`config.mk`:
```
export PLATFORM = asap7
export DESIGN_NAME = pipe_hazard_ctrl_flat
export DESIGN_NICKNAME = d
export VERILOG_FILES = /design/src/rtl/pipe_hazard_ctrl_if.sv /design/src/rtl/pipe_hazard_ctrl.sv /design/src/flat_wrapper.sv
export SDC_FILE = /design/constraint.sdc
export NUM_CORES = 1
export LEC_CHECK = 0
export BUFFER_PORTS_ARGS = -buffer_cell BUFx2_ASAP7_75t_R
export CAP_MARGIN = 10
export CORE_MARGIN = 0.75
export CORE_UTILIZATION = 55
export CORNER = BC
export CTS_CLUSTER_DIAMETER = 40
export CTS_CLUSTER_SIZE = 16
export DETAILED_ROUTE_END_ITERATION = 8
export PLACE_DENSITY_LB_ADDON = 0.1
export SYNTH_ARGS = -nofsm -noshare
export SYNTH_HDL_FRONTEND = slang
export SYNTH_SLANG_ARGS = --single-unit
```
`constraint.sdc`:
```
# times in ps, capacitances in fF
create_clock -name clk -period 552 [get_ports clk]
set_clock_uncertainty 5 [all_clocks]
set_input_delay 138 -clock clk [delete_from_list [all_inputs] [get_ports clk]]
set_output_delay 138 -clock clk [all_outputs]
set_load 2 [all_outputs]
```
`src/rtl/pipe_hazard_ctrl_if.sv`:
```
// ---------------------------------------------------------------------------
// pipe_hazard_ctrl_if
// Bundle between the IF/ID register, the datapath and the hazard controller.
//   master : drives the IF/ID instruction fields and the branch resolution
//            pulse, and observes the controller outputs.
//   slave  : the controller itself.
// Signals:
//   id_valid, opcode, funct, rs, rt, rd  IF/ID instruction fields
//   br_resolve, br_taken                 beq outcome from the MEM stage
//   control                              9-bit control word for ID/EX
//   pc_write, if_id_write, if_id_flush   fetch-side enables
//   fwd_a, fwd_b                         forwarding selects (0 rf, 1 EX/MEM, 2 MEM/WB)
//   illegal, br_timeout                  status pulses
//   stall_cnt                            saturating bubble counter
// ---------------------------------------------------------------------------
interface pipe_hazard_ctrl_if #(
  parameter int PERF_W = 16
);
  logic              id_valid;
  logic [5:0]        opcode;
  logic [5:0]        funct;
  logic [4:0]        rs;
  logic [4:0]        rt;
  logic [4:0]        rd;
  logic              br_resolve;
  logic              br_taken;
  logic [8:0]        control;
  logic              pc_write;
  logic              if_id_write;
  logic              if_id_flush;
  logic [1:0]        fwd_a;
  logic [1:0]        fwd_b;
  logic              illegal;
  logic              br_timeout;
  logic [PERF_W-1:0] stall_cnt;

  modport master (
    output id_valid, opcode, funct, rs, rt, rd, br_resolve, br_taken,
    input  control, pc_write, if_id_write, if_id_flush, fwd_a, fwd_b,
           illegal, br_timeout, stall_cnt
  );

  modport slave (
    input  id_valid, opcode, funct, rs, rt, rd, br_resolve, br_taken,
    output control, pc_write, if_id_write, if_id_flush, fwd_a, fwd_b,
           illegal, br_timeout, stall_cnt
  );
endinterface

```
`src/rtl/pipe_hazard_ctrl.sv`:
```
// ---------------------------------------------------------------------------
// pipe_hazard_ctrl
// Pipeline controller for a 5-stage MIPS datapath. Decodes the ID-stage
// instruction into the control word, tracks in-flight destinations in a
// 3-entry scoreboard (EX/MEM/WB), inserts bubbles on RAW hazards and freezes
// fetch while a beq is unresolved.
// Ports:
//   clk    rising-edge clock
//   reset  synchronous, active-high
//   bus    pipe_hazard_ctrl_if.slave (instruction fields in, enables out)
// Parameters:
//   BR_TIMEOUT  BR_WAIT cycles before a forced not-taken exit
//   PERF_W      width of the saturating stall counter
// Build option:
//   PIPE_HAZARD_CTRL_FWD_EN  enables forwarding selects; only load-use stalls.
// ---------------------------------------------------------------------------
module pipe_hazard_ctrl #(
  parameter int BR_TIMEOUT = 4,
  parameter int PERF_W     = 16
) (
  input logic               clk,
  input logic               reset,
  pipe_hazard_ctrl_if.slave bus
);

  localparam int TMR_W = $clog2(BR_TIMEOUT + 1);

  localparam logic [5:0] OP_RTYPE = 6'h00;
  localparam logic [5:0] OP_LW    = 6'h23;
  localparam logic [5:0] OP_SW    = 6'h2B;
  localparam logic [5:0] OP_BEQ   = 6'h04;

  localparam logic [8:0] CTL_RTYPE = 9'b1_0_0_1_0_0_0_00;
  localparam logic [8:0] CTL_LW    = 9'b0_1_1_1_1_0_0_01;
  localparam logic [8:0] CTL_SW    = 9'b0_1_0_0_0_1_0_10;
  localparam logic [8:0] CTL_BEQ   = 9'b0_0_0_0_0_0_1_11;

  typedef enum logic [0:0] {RUN, BR_WAIT} state_t;

  typedef struct packed {
    logic       v;
    logic       wr;
    logic       mr;
    logic [4:0] dest;
  } sb_entry_t;

  state_t            state_q, state_d;
  logic [TMR_W-1:0]  timer_q, timer_d;
  logic [PERF_W-1:0] stall_q, stall_d;
  sb_entry_t         sb_ex_q, sb_ex_d;
  sb_entry_t         sb_mem_q, sb_mem_d;
  sb_entry_t         sb_wb_q, sb_wb_d;

  logic [8:0] ctl_dec;
  logic       illegal_dec;
  logic       use_rs, use_rt;
  logic [4:0] dest_dec;
  logic       raw;

  logic [8:0] control;
  logic       pc_write, if_id_write, if_id_flush, br_to, issue, illegal;
  logic [1:0] fwd_a, fwd_b;

  function automatic logic is_writer(input sb_entry_t e);
    return e.v && e.wr && (e.dest != 5'd0);
  endfunction

  function automatic logic src_hit(input sb_entry_t e, input logic use_src,
                                   input logic [4:0] r);
    return use_src && is_writer(e) && (e.dest == r);
  endfunction

  // Select is evaluated in ID for the cycle the instruction sits in EX: the
  // current EX entry will then be in EX/MEM, the current MEM entry in MEM/WB.
  function automatic logic [1:0] fwd_sel(input sb_entry_t ex, input sb_entry_t mem,
                                         input logic use_src, input logic [4:0] r);
    if (src_hit(ex, use_src, r))  return 2'd1;
    if (src_hit(mem, use_src, r)) return 2'd2;
    return 2'd0;
  endfunction

  function automatic logic [PERF_W-1:0] sat_inc(input logic [PERF_W-1:0] c);
    return (&c) ? c : c + {{(PERF_W-1){1'b0}}, 1'b1};
  endfunction

  always_comb begin
    ctl_dec     = '0;
    illegal_dec = 1'b0;
    use_rs      = 1'b0;
    use_rt      = 1'b0;
    dest_dec    = '0;
    if (bus.id_valid) begin
      case (bus.opcode)
        OP_RTYPE: begin ctl_dec = CTL_RTYPE; use_rs = 1'b1; use_rt = 1'b1; dest_dec = bus.rd; end
        OP_LW:    begin ctl_dec = CTL_LW;    use_rs = 1'b1;                dest_dec = bus.rt; end
        OP_SW:    begin ctl_dec = CTL_SW;    use_rs = 1'b1; use_rt = 1'b1; end
        OP_BEQ:   begin ctl_dec = CTL_BEQ;   use_rs = 1'b1; use_rt = 1'b1; end
        default:  illegal_dec = 1'b1;
      endcase
    end
  end

`ifdef PIPE_HAZARD_CTRL_FWD_EN
  // Only a load in EX cannot be forwarded in time.
  assign raw = sb_ex_q.mr &&
               (src_hit(sb_ex_q, use_rs, bus.rs) || src_hit(sb_ex_q, use_rt, bus.rt));
`else
  // WB writes the register file before ID reads it, so only EX/MEM conflict.
  assign raw = src_hit(sb_ex_q,  use_rs, bus.rs) || src_hit(sb_ex_q,  use_rt, bus.rt) ||
               src_hit(sb_mem_q, use_rs, bus.rs) || src_hit(sb_mem_q, use_rt, bus.rt);
`endif

  always_comb begin
    state_d     = state_q;
    timer_d     = timer_q;
    stall_d     = stall_q;
    sb_ex_d     = '0;
    sb_mem_d    = sb_ex_q;
    sb_wb_d     = sb_mem_q;
    control     = '0;
    pc_write    = 1'b1;
    if_id_write = 1'b1;
    if_id_flush = 1'b0;
    br_to       = 1'b0;
    issue       = 1'b0;
    fwd_a       = 2'd0;
    fwd_b       = 2'd0;

    case (state_q)
      RUN: begin
        if (raw) begin
          pc_write    = 1'b0;
          if_id_write = 1'b0;
          stall_d     = sat_inc(stall_q);
        end else begin
          control = ctl_dec;
          issue   = bus.id_valid && !illegal_dec;
`ifdef PIPE_HAZARD_CTRL_FWD_EN
          if (issue) begin
            fwd_a = fwd_sel(sb_ex_q, sb_mem_q, use_rs, bus.rs);
            fwd_b = fwd_sel(sb_ex_q, sb_mem_q, use_rt, bus.rt);
          end
`endif
          if (issue && bus.opcode == OP_BEQ) begin
            state_d = BR_WAIT;
            timer_d = TMR_W'(BR_TIMEOUT);
          end
        end
      end
      default: begin
        pc_write    = 1'b0;
        if_id_write = 1'b0;
        stall_d     = sat_inc(stall_q);
        timer_d     = timer_q - TMR_W'(1);
        if (bus.br_resolve) begin
          state_d  = RUN;
          pc_write = 1'b1;
          if (bus.br_taken) if_id_flush = 1'b1;
          else              if_id_write = 1'b1;
        end else if (timer_q == TMR_W'(1)) begin
          // Timer reaches zero this cycle: report and fall through as not-taken.
          state_d     = RUN;
          br_to       = 1'b1;
          pc_write    = 1'b1;
          if_id_write = 1'b1;
        end
      end
    endcase

    if (issue) sb_ex_d = '{v: 1'b1, wr: ctl_dec[5], mr: ctl_dec[4], dest: dest_dec};

    illegal = illegal_dec;
    if (reset) begin
      control     = '0;
      pc_write    = 1'b0;
      if_id_write = 1'b0;
      if_id_flush = 1'b1;
      fwd_a       = 2'd0;
      fwd_b       = 2'd0;
      illegal     = 1'b0;
      br_to       = 1'b0;
    end
  end

  always_ff @(posedge clk) begin
    if (reset) begin
      state_q  <= RUN;
      timer_q  <= '0;
      stall_q  <= '0;
      sb_ex_q  <= '0;
      sb_mem_q <= '0;
      sb_wb_q  <= '0;
    end else begin
      state_q  <= state_d;
      timer_q  <= timer_d;
      stall_q  <= stall_d;
      sb_ex_q  <= sb_ex_d;
      sb_mem_q <= sb_mem_d;
      sb_wb_q  <= sb_wb_d;
    end
  end

  assign bus.control     = control;
  assign bus.pc_write    = pc_write;
  assign bus.if_id_write = if_id_write;
  assign bus.if_id_flush = if_id_flush;
  assign bus.fwd_a       = fwd_a;
  assign bus.fwd_b       = fwd_b;
  assign bus.illegal     = illegal;
  assign bus.br_timeout  = br_to;
  assign bus.stall_cnt   = stall_q;

  // funct and some scoreboard fields are carried for the datapath's benefit
  // but not consulted by every build of the stall logic.
  logic sb_unused;
  assign sb_unused = ^{bus.funct, sb_ex_q, sb_mem_q, sb_wb_q};

endmodule

```
`src/flat_wrapper.sv`:
```
// flat-port wrapper written by rule: the top's interface ports become plain ports
module pipe_hazard_ctrl_flat 
#(
  parameter int BR_TIMEOUT = 4,
  parameter int PERF_W     = 16
)
  (clk, reset, bus_id_valid, bus_opcode, bus_funct, bus_rs, bus_rt, bus_rd, bus_br_resolve, bus_br_taken, bus_control, bus_pc_write, bus_if_id_write, bus_if_id_flush, bus_fwd_a, bus_fwd_b, bus_illegal, bus_br_timeout, bus_stall_cnt);
  pipe_hazard_ctrl_if #(.PERF_W(PERF_W)) bus_i ();
  input logic clk;
  input logic reset;
  input wire logic [$bits(bus_i.id_valid)-1:0] bus_id_valid;
  input wire logic [$bits(bus_i.opcode)-1:0] bus_opcode;
  input wire logic [$bits(bus_i.funct)-1:0] bus_funct;
  input wire logic [$bits(bus_i.rs)-1:0] bus_rs;
  input wire logic [$bits(bus_i.rt)-1:0] bus_rt;
  input wire logic [$bits(bus_i.rd)-1:0] bus_rd;
  input wire logic [$bits(bus_i.br_resolve)-1:0] bus_br_resolve;
  input wire logic [$bits(bus_i.br_taken)-1:0] bus_br_taken;
  output wire logic [$bits(bus_i.control)-1:0] bus_control;
  output wire logic [$bits(bus_i.pc_write)-1:0] bus_pc_write;
  output wire logic [$bits(bus_i.if_id_write)-1:0] bus_if_id_write;
  output wire logic [$bits(bus_i.if_id_flush)-1:0] bus_if_id_flush;
  output wire logic [$bits(bus_i.fwd_a)-1:0] bus_fwd_a;
  output wire logic [$bits(bus_i.fwd_b)-1:0] bus_fwd_b;
  output wire logic [$bits(bus_i.illegal)-1:0] bus_illegal;
  output wire logic [$bits(bus_i.br_timeout)-1:0] bus_br_timeout;
  output wire logic [$bits(bus_i.stall_cnt)-1:0] bus_stall_cnt;
  assign bus_i.id_valid = bus_id_valid;
  assign bus_i.opcode = bus_opcode;
  assign bus_i.funct = bus_funct;
  assign bus_i.rs = bus_rs;
  assign bus_i.rt = bus_rt;
  assign bus_i.rd = bus_rd;
  assign bus_i.br_resolve = bus_br_resolve;
  assign bus_i.br_taken = bus_br_taken;
  assign bus_control = bus_i.control;
  assign bus_pc_write = bus_i.pc_write;
  assign bus_if_id_write = bus_i.if_id_write;
  assign bus_if_id_flush = bus_i.if_id_flush;
  assign bus_fwd_a = bus_i.fwd_a;
  assign bus_fwd_b = bus_i.fwd_b;
  assign bus_illegal = bus_i.illegal;
  assign bus_br_timeout = bus_i.br_timeout;
  assign bus_stall_cnt = bus_i.stall_cnt;
  pipe_hazard_ctrl #(.BR_TIMEOUT(BR_TIMEOUT), .PERF_W(PERF_W)) u_core (.clk(clk), .reset(reset), .bus(bus_i));
endmodule
```
==> results of run 1 <==
[sequential cells by signal, summed over array words and instances, names as in the netlist]
signal                count
u_core.bus.stall_cnt     16
u_core.timer_q            3
u_core.state_q            1
u_core.sb_ex_q            7
u_core.sb_mem_q           7
[cell families after synthesis]
logic type,synth area share
other cells,0.00146
buf+inv,0.0785
simple gates,0.269
compound gates,0.207
flops,0.332
xor+xnor,0.113
[layout make-up]
type	count	area, µm²	area share
tap	54	1.57	0.0449
multi-input combinational	154	17.6	0.502
tie	4	0.175	0.00499
clock buffer	7	0.510	0.0146
inverter	23	1.01	0.0287
sequential	34	9.91	0.283
clock inverter	1	0.0729	0.00208
timing repair buffer	57	4.18	0.119
[critical path, stage by stage]
cell     delay, ps
BUFx2           14
OR4x1           33
OA31x2          23
OR5x1           38
NAND2x1         16
NOR2x1          42
OA211x2         48
BUFx2           16
[Yosys cell counts]
cell / number
AND2x2: 11
AND3x1: 11
AND3x2: 1
AND4x1: 2
AND5x1: 5
AO22x1: 1
AO32x1: 5
AOI211x1: 2
AOI21x1: 1
BUFx2: 12
BUFx3: 2
BUFx6f: 2
DFFHQNx1: 34
INVx1: 23
NAND2x1: 7
NAND3x1: 2
NOR2x1: 13
NOR3x1: 2
OA211x2: 18
OA21x2: 7
OA31x2: 1
OAI21x1: 17
OR2x2: 1
OR2x4: 1
OR2x6: 1
OR3x1: 8
OR3x2: 1
OR3x4: 1
OR4x1: 9
OR4x2: 1
OR5x1: 3
OR5x2: 1
TIELOx1: 1
XNOR2x2: 5
XOR2x2: 16
[power breakdown]
part           leakage, nW  internal, W  switching [W]
clock                0.353    0.0000178      0.0000316
sequential            5.61    0.0000924    0.000000320
combinational         16.2    0.0000102     0.00000917
[cell usage in the layout (no fill, tap or decap), drive strengths merged]
cell,Yosys,routed
AO22,1,1
OA21,7,7
AOI211,2,2
OA31,1,1
BUF,16,64
NAND2,7,7
TIELO,1,4
XNOR2,5,5
DFFHQN,34,34
OAI21,17,17
AND3,12,12
OA211,18,18
AND5,5,5
NAND3,2,2
AND4,2,2
NOR2,13,13
AOI21,1,1
AND2,11,11
NOR3,2,2
OR3,10,10
INV,23,24
OR5,4,4
OR2,3,3
OR4,10,10
XOR2,16,16
AO32,5,5
[worst paths after layout]
check                                   startpoint                  endpoint  slack [ps]  cells after the start
worst max-delay path                 bus_opcode[1]            bus_control[0]          38                      8
worst max register to register  u_core.sb_mem_q[1]  u_core.bus.stall_cnt[15]         259                      8
worst min register to register   u_core.sb_ex_q[7]        u_core.sb_mem_q[7]          30                      1
worst min-delay path             u_core.sb_ex_q[7]        u_core.sb_mem_q[7]          30                      1
[through the flow]
| step | area (µm²) | util |
|---|---|---|
| 2_1_floorplan | 30.0 | - |
| 3_3_place_gp | 34.5 | 0.644 |
| 3_5_place_dp | 34.5 | 0.644 |
| 4_1_cts | 35.0 | 0.654 |
| 5_1_grt | 35.0 | 0.654 |
| 6_report | 35.0 | 0.654 |
[routing by layer]
metal	track usage	wire length [µm]
M2	0.207	229
M3	0.149	233
M4	0.0323	47
M5	0.0327	19
M6	0	0
M7	0	0
==> reports/qor.txt, run 1 <==
Worst slew margin: 0.732
count of final hold-check violations: 0
max frequency: 1950 MHz
Critical Path RT: 409 ps
Worst setup SP type: input port
static leakage: 22.2 nW
Global Route Usage Sum: 0.0855
fin worst setup slack: 38.3 ps
die width: 8.87 µm
worst hold margin: 30.1 ps
Layout Nets: 311
Die H: 8.87 µm
area leader, netlist: DFFHQNx1
post-route ant nets: 0
RSZ-0062 raised after global routing: false
Clock Path Buffers: 2
largest net degree at the start of global routing: 19
die area: 78.7 µm²
critical path class: in -> out
Seq/Total Area, Yosys: 0.332
Root Buffer: BUFx2
status: complete, no violations
Crit. End Element: primary output
Overflow after GRT: 0
HP Class: reg -> reg
CTS clk-pin slew, worst paths: 24 ps
Starting Density: 0.559
pre-CTS setup slack: 39.4 ps
final slew viol count: 0
vias in the first global route: 2084
via-per-instance ratio: 6.58
minimum clock period: 514 ps
PortBufs: 55
Core Region: 53.5 µm²
critical-path maximum fanout: 18
Final setup viols: 0
Rows: 27
fin cells: 334
peak supply drop: 0.00109 V
Pwr Total: 0.000162 W
post-CTS setup buffer count: 0
hold buffers post-CTS: 0
Final GP Congestion: 0.533
Max Cap Viol: 0
drt total wl: 529 µm
synthesized flop and latch total: 34
DR vias: 2198
Tcrit/Tclk final: 0.931
Synth Cell Area: 29.9 µm²
FILL cells: 304
Cell variety after synth: 35
Layout area overhead: 17.2%
ANT cells: 0
post-DP HPWL: 413 µm
placed cell count: 326
Synth Warn #: 1
worst skew pair latency: 38 ps
drt first-iter violations: 30
router iterations before antenna repair: 4
fraction of layout cells with a size suffix above 1: 0.468
CTS tree: done
post-synthesis cell count: 228
CP arrival: 371 ps
DRC Markers: 0
CTS buffer count: 5
Area contributors post-synth: DFFHQNx1 (33%), XOR2x2 (8.6%), OA211x2 (7.0%)
I/O Pins: 66
global-route wire length before repair: 860 µm
power per cell area: 4610 mW/mm²
Gates resized, CTS repair: 0
Mapped Avg Cell Area: 0.131 µm²
H-tree levels: 2
top cell type's share of synthesized area: 0.332
per-cell routed wire length: 1.58 µm
actual slew at the worst max-slew pin: 85.7 ps
clock sinks: 34
setup TNS: 0 ps
Note: power is estimated with default switching activity, not from simulation.
==> run 2, diff against run 1 <==
ABC_AREA = 1   (was default)
==> reports/qor.txt, run 2 <==
status: complete, no violations
Synth Cell Area: 37.6 µm²
most frequent cells in the layout: BUFx2 (61), DFFHQNx1 (34), INVx1 (29), AOI21x1 (27)
area leader, netlist: DFFHQNx1
pre-CTS setup slack: 58.7 ps
Most used DFF post-synth: DFFHQNx1
via-per-instance ratio: 6.03
Final setup viols: 0
post-synthesis cell count: 282
max frequency: 2030 MHz
die width: 9.77 µm
count of final hold-check violations: 0
critical-path maximum fanout: 15
CP arrival: 350 ps
CTS clk-pin slew, worst paths: 24 ps
DR vias: 2382
Final GP Congestion: 0.537
drt total wl: 555 µm
post-route ant nets: 0
post-CTS setup buffer count: 0
Die H: 9.77 µm
static leakage: 26.7 nW
Synth Warn #: 1
Layout Nets: 366
router iterations before antenna repair: 2
Global Route Usage Sum: 0.0760
die area: 95.4 µm²
Core Region: 66.5 µm²
global-route wire length before repair: 972 µm
I/O Pins: 66
DR WL M3: 283 µm
Overflow after GRT: 0
fraction of layout cells with a size suffix above 1: 0.433
peak supply drop: 0.00119 V
power per cell area: 4210 mW/mm²
final slew viol count: 0
fin worst setup slack: 58.9 ps
Mapped Avg Cell Area: 0.133 µm²
FILL cells: 409
Worst setup SP type: input port
HP Class: reg -> reg
Crit. End Element: primary output
Clock Path Buffers: 2
max reg flops: 16
Tcrit/Tclk final: 0.893
M2 WL: 213 µm
largest net degree at the start of global routing: 26
Starting Density: 0.565
minimum clock period: 493 ps
ANT cells: 0
Async SR Flop Fraction: 0
Cell variety after synth: 30
most frequent cells after synthesis: DFFHQNx1 (34), INVx1 (29), AOI21x1 (27)
Worst slew margin: 0.692
Area contributors post-synth: DFFHQNx1 (26%), AOI21x1 (8.4%), XOR2x2 (7.7%)
vias in the first global route: 2393
RSZ-0062 raised after global routing: false
setup TNS: 0 ps
actual slew at the worst max-slew pin: 98.7 ps
Gates resized, CTS repair: 0
PortBufs: 55
worst skew pair latency: 38 ps
Seq/Total Area, Yosys: 0.264
clock sinks: 34
top cell type's share of synthesized area: 0.264
critical path class: in -> out
hold buffers post-CTS: 0
commonest non-fill, non-tap cell in the layout: BUFx2
DR top layer: M5
CTS tree: done
post-DP HPWL: 443 µm
Max Cap Viol: 0
CTS buffer count: 5
DRC Markers: 0
Rows: 30
Root Buffer: BUFx2
synthesized flop and latch total: 34
per-cell routed wire length: 1.41 µm
M4 WL: 35 µm
most frequent cell after synthesis: DFFHQNx1
Critical Path RT: 409 ps
drt first-iter violations: 40
H-tree levels: 2
Layout area overhead: 13.8%
-- run 2: cell count changes after synthesis, sizes merged, moves of 6 or more --
cell / change
NOR3: +11
NAND3: +7
OR3: -10
NAND2: +18
XNOR2: +9
NOR2: +22
OA211: -18
OR4: -10
INV: +13
AOI21: +26
AND3: -6
-- run 2: worst max-delay path, cell delays in order --
cell,delay [ps]
BUFx2,13
INVx2,5
NOR2x1,9
AND2x4,15
INVx3,5
NOR2x2,16
INVx5,13
AO21x1,21
NOR2x2,13
NOR3x2,16
NAND3x2,45
NOR2x2,15
BUFx2,19
-- run 2: power by group --
part / internal (W) / switching [W]
clock: 0.0000310 / 0.0000320
combinational: 0.0000112 / 0.0000132
sequential: 0.0000924 / 0.000000235
total: 0.000135 / 0.0000454
-- run 2: final timing paths --
path,start,to,slack [ps],depth (start not counted)
max reg2reg,u_core.bus.stall_cnt[0],u_core.bus.stall_cnt[13],259,10
min,u_core.sb_ex_q[6],u_core.sb_mem_q[6],31,1
min reg2reg,u_core.sb_ex_q[6],u_core.sb_mem_q[6],31,1
max,bus_opcode[0],bus_control[6],59,13
-- run 2: area by class of cell --
type	count	area (µm²)	area share
Timing Repair Buffer	57	4.18	0.0978
Clock buffer	8	0.787	0.0184
Inverter	36	1.74	0.0405
Tap cell	60	1.75	0.0409
Sequential cell	34	9.91	0.232
Multi-Input combinational cell	196	24.2	0.567
Tie cell	4	0.175	0.00409
-- run 2: routing by layer --
| metal | up-vias | GRT usage |
|---|---|---|
| M5 | 0 | 0.0274 |
| M6 | 0 | 0 |
| M2 | 1272 | 0.149 |
| M7 | - | 0 |
| M1 | 981 | - |
| M3 | 100 | 0.165 |
| M4 | 29 | 0.0270 |
-- run 2: logic make-up after synthesis --
kind of cell    share of synthesized area
other cells                       0.00116
buf+inv                            0.0900
simple gates                        0.328
compound gates                      0.181
flops                               0.264
xor+xnor                            0.137
-- run 2: per-stage QoR --
stage / instances / util / total power, W / hold WS [ps] / cell area [µm²]
6_report: 395 / 0.644 / 0.000180 / 31.0 / 42.8
5_1_grt: 395 / 0.644 / 0.000184 / 32.0 / 42.8
4_1_cts: 395 / 0.644 / 0.000181 / 30.8 / 42.8
3_5_place_dp: 387 / 0.632 / 0.000121 / 32.7 / 42.0
3_3_place_gp: 387 / 0.632 / 0.000121 / 32.4 / 42.0
2_1_floorplan: 285 / - / 0.000115 / 31.6 / 37.7
==> run 3, diff against run 2 <==
CORE_ASPECT_RATIO = 0.7   (was default)
CORE_UTILIZATION = 25   (was 55)
clock period = 440 ps   (was 552 ps; I/O delays follow)
==> reports/qor.txt, run 3 (synthesis results as in run 2) <==
status: complete, no violations
Worst Path Buf+Inv: 5
via-per-instance ratio: 5.72
global-route wire length before repair: 1140 µm
worst skew pair latency: 42 ps
sw frac: 0.255
hold buffers post-CTS: 0
Overflow after GRT: 0
I/O Pins: 66
minimum clock period: 419 ps
critical path class: in -> out
fin worst setup slack: 20.5 ps
max frequency: 2380 MHz
setup TNS: 0 ps
CTS tree: done
slowest stage delay, CP: 32 ps
post-route ant nets: 0
pre-CTS setup slack: 19.8 ps
RSZ-0062 raised after global routing: false
HP Class: reg -> reg
static leakage: 26.9 nW
fraction of layout cells with a size suffix above 1: 0.435
Multi-input gate area: 24.2 µm²
FILL cells: 692
CP arrival: 304 ps
Starting Density: 0.257
post-DP HPWL: 569 µm
Global Route Usage Sum: 0.0483
die area: 190 µm²
Slowest-stage cell, CP: NAND3x2
Rows: 37
PortBufs: 55
Worst slew margin: 0.755
Critical Path RT: 325 ps
Crit. End Element: primary output
ANT cells: 0
peak supply drop: 0.00131 V
Worst setup SP type: input port
Tcrit/Tclk final: 0.953
Gates resized, CTS repair: 0
die width: 16.2 µm
Seq. cell area: 9.91 µm²
Final GP Congestion: 0.510
post-CTS setup buffer count: 0
switching power: 0.0000597 W
Root Buffer: BUFx4
DRC Markers: 0
count of final hold-check violations: 0
critical-path maximum fanout: 9
drt first-iter violations: 50
Cell Chain, Critical Path: BUFx2 > INVx2 > NOR2x1 > AND2x4 > INVx3 > NOR2x2 > INVx5 > AO21x1 > NOR2x2 > NOR3x2 > NAND3x2 > AOI21x1 > BUFx2
CTS buffer count: 5
Power Internal: 0.000174 W
actual slew at the worst max-slew pin: 78.3 ps
CTS clk-pin slew, worst paths: 16 ps
drt total wl: 715 µm
Clock power frac: 0.366
power per cell area: 5400 mW/mm²
largest net degree at the start of global routing: 26
Layout area overhead: 15.4%
DR vias: 2347
clock sinks: 34
router iterations before antenna repair: 2
power share of the sequential group: 0.499
Layout Nets: 367
Clock Path Buffers: 2
Die H: 11.8 µm
commonest non-fill, non-tap cell in the layout: BUFx2
per-cell routed wire length: 1.74 µm
max reg flops: 16
Crit path max-delay family: simple AND/OR/NAND/NOR gates
most frequent cells in the layout: BUFx2 (55), DFFHQNx1 (34), INVx1 (29), AOI21x1 (27)
final slew viol count: 0
Comb pwr share: 0.134
Core Region: 146 µm²
Final setup viols: 0
Max Cap Viol: 0
worst hold margin: 31.4 ps
vias in the first global route: 2363
H-tree levels: 2
run 3: path summary, 6_finish.rpt:
path              depth (start not counted)                        to                    start  slack [ps]
setup reg to reg                         10  u_core.bus.stall_cnt[12]  u_core.bus.stall_cnt[0]         145
hold / removal                            1        u_core.sb_mem_q[6]        u_core.sb_ex_q[6]          31
hold reg to reg                           1        u_core.sb_mem_q[6]        u_core.sb_ex_q[6]          31
setup / recovery                         13            bus_control[5]            bus_opcode[0]          21
run 3: through the flow:
step                      power [W]  instances  area, µm²   util
after floorplan            0.000145        285       37.7      -
after global placement     0.000153        402       42.5  0.291
after detailed placement   0.000153        402       42.5  0.291
after CTS                  0.000236        410       43.4  0.297
after global routing       0.000241        410       43.4  0.297
final                      0.000234        410       43.4  0.297
run 3: routing by layer:
| layer | routed length (µm) | vias up | track usage |
|---|---|---|---|
| M1 | - | 984 | - |
| M3 | 278 | 97 | 0.0778 |
| M2 | 357 | 1229 | 0.123 |
| M7 | 0 | - | 0 |
| M4 | 47 | 37 | 0.0208 |
| M5 | 32 | 0 | 0.0170 |
| M6 | 0 | 0 | 0 |
run 3: layout make-up:
type                    instances  share of cell area
clock buffers                   8              0.0198
inverters                      36              0.0400
multi-input cells             196               0.559
flip-flops and latches         34               0.229
well taps                      74              0.0498
tie cells                       4             0.00403
repair buffers                 58              0.0985
run 3: power groups by stage:
stage               clock network, W   logic, W  registers (W)
floorplan                          0  0.0000235       0.000121
global placement                   0  0.0000317       0.000121
detailed placement                 0  0.0000317       0.000121
CTS                        0.0000879  0.0000317       0.000117
global route               0.0000914  0.0000330       0.000117
finish                     0.0000857  0.0000315       0.000117
run 3: worst register-to-register path: cells and delay by family, from the launching register on:
family           cells  stage delay (ps)
AND/OR/NAND/NOR      9              210
AO/OA/AOI/OAI        1               11
flip-flops           1               57
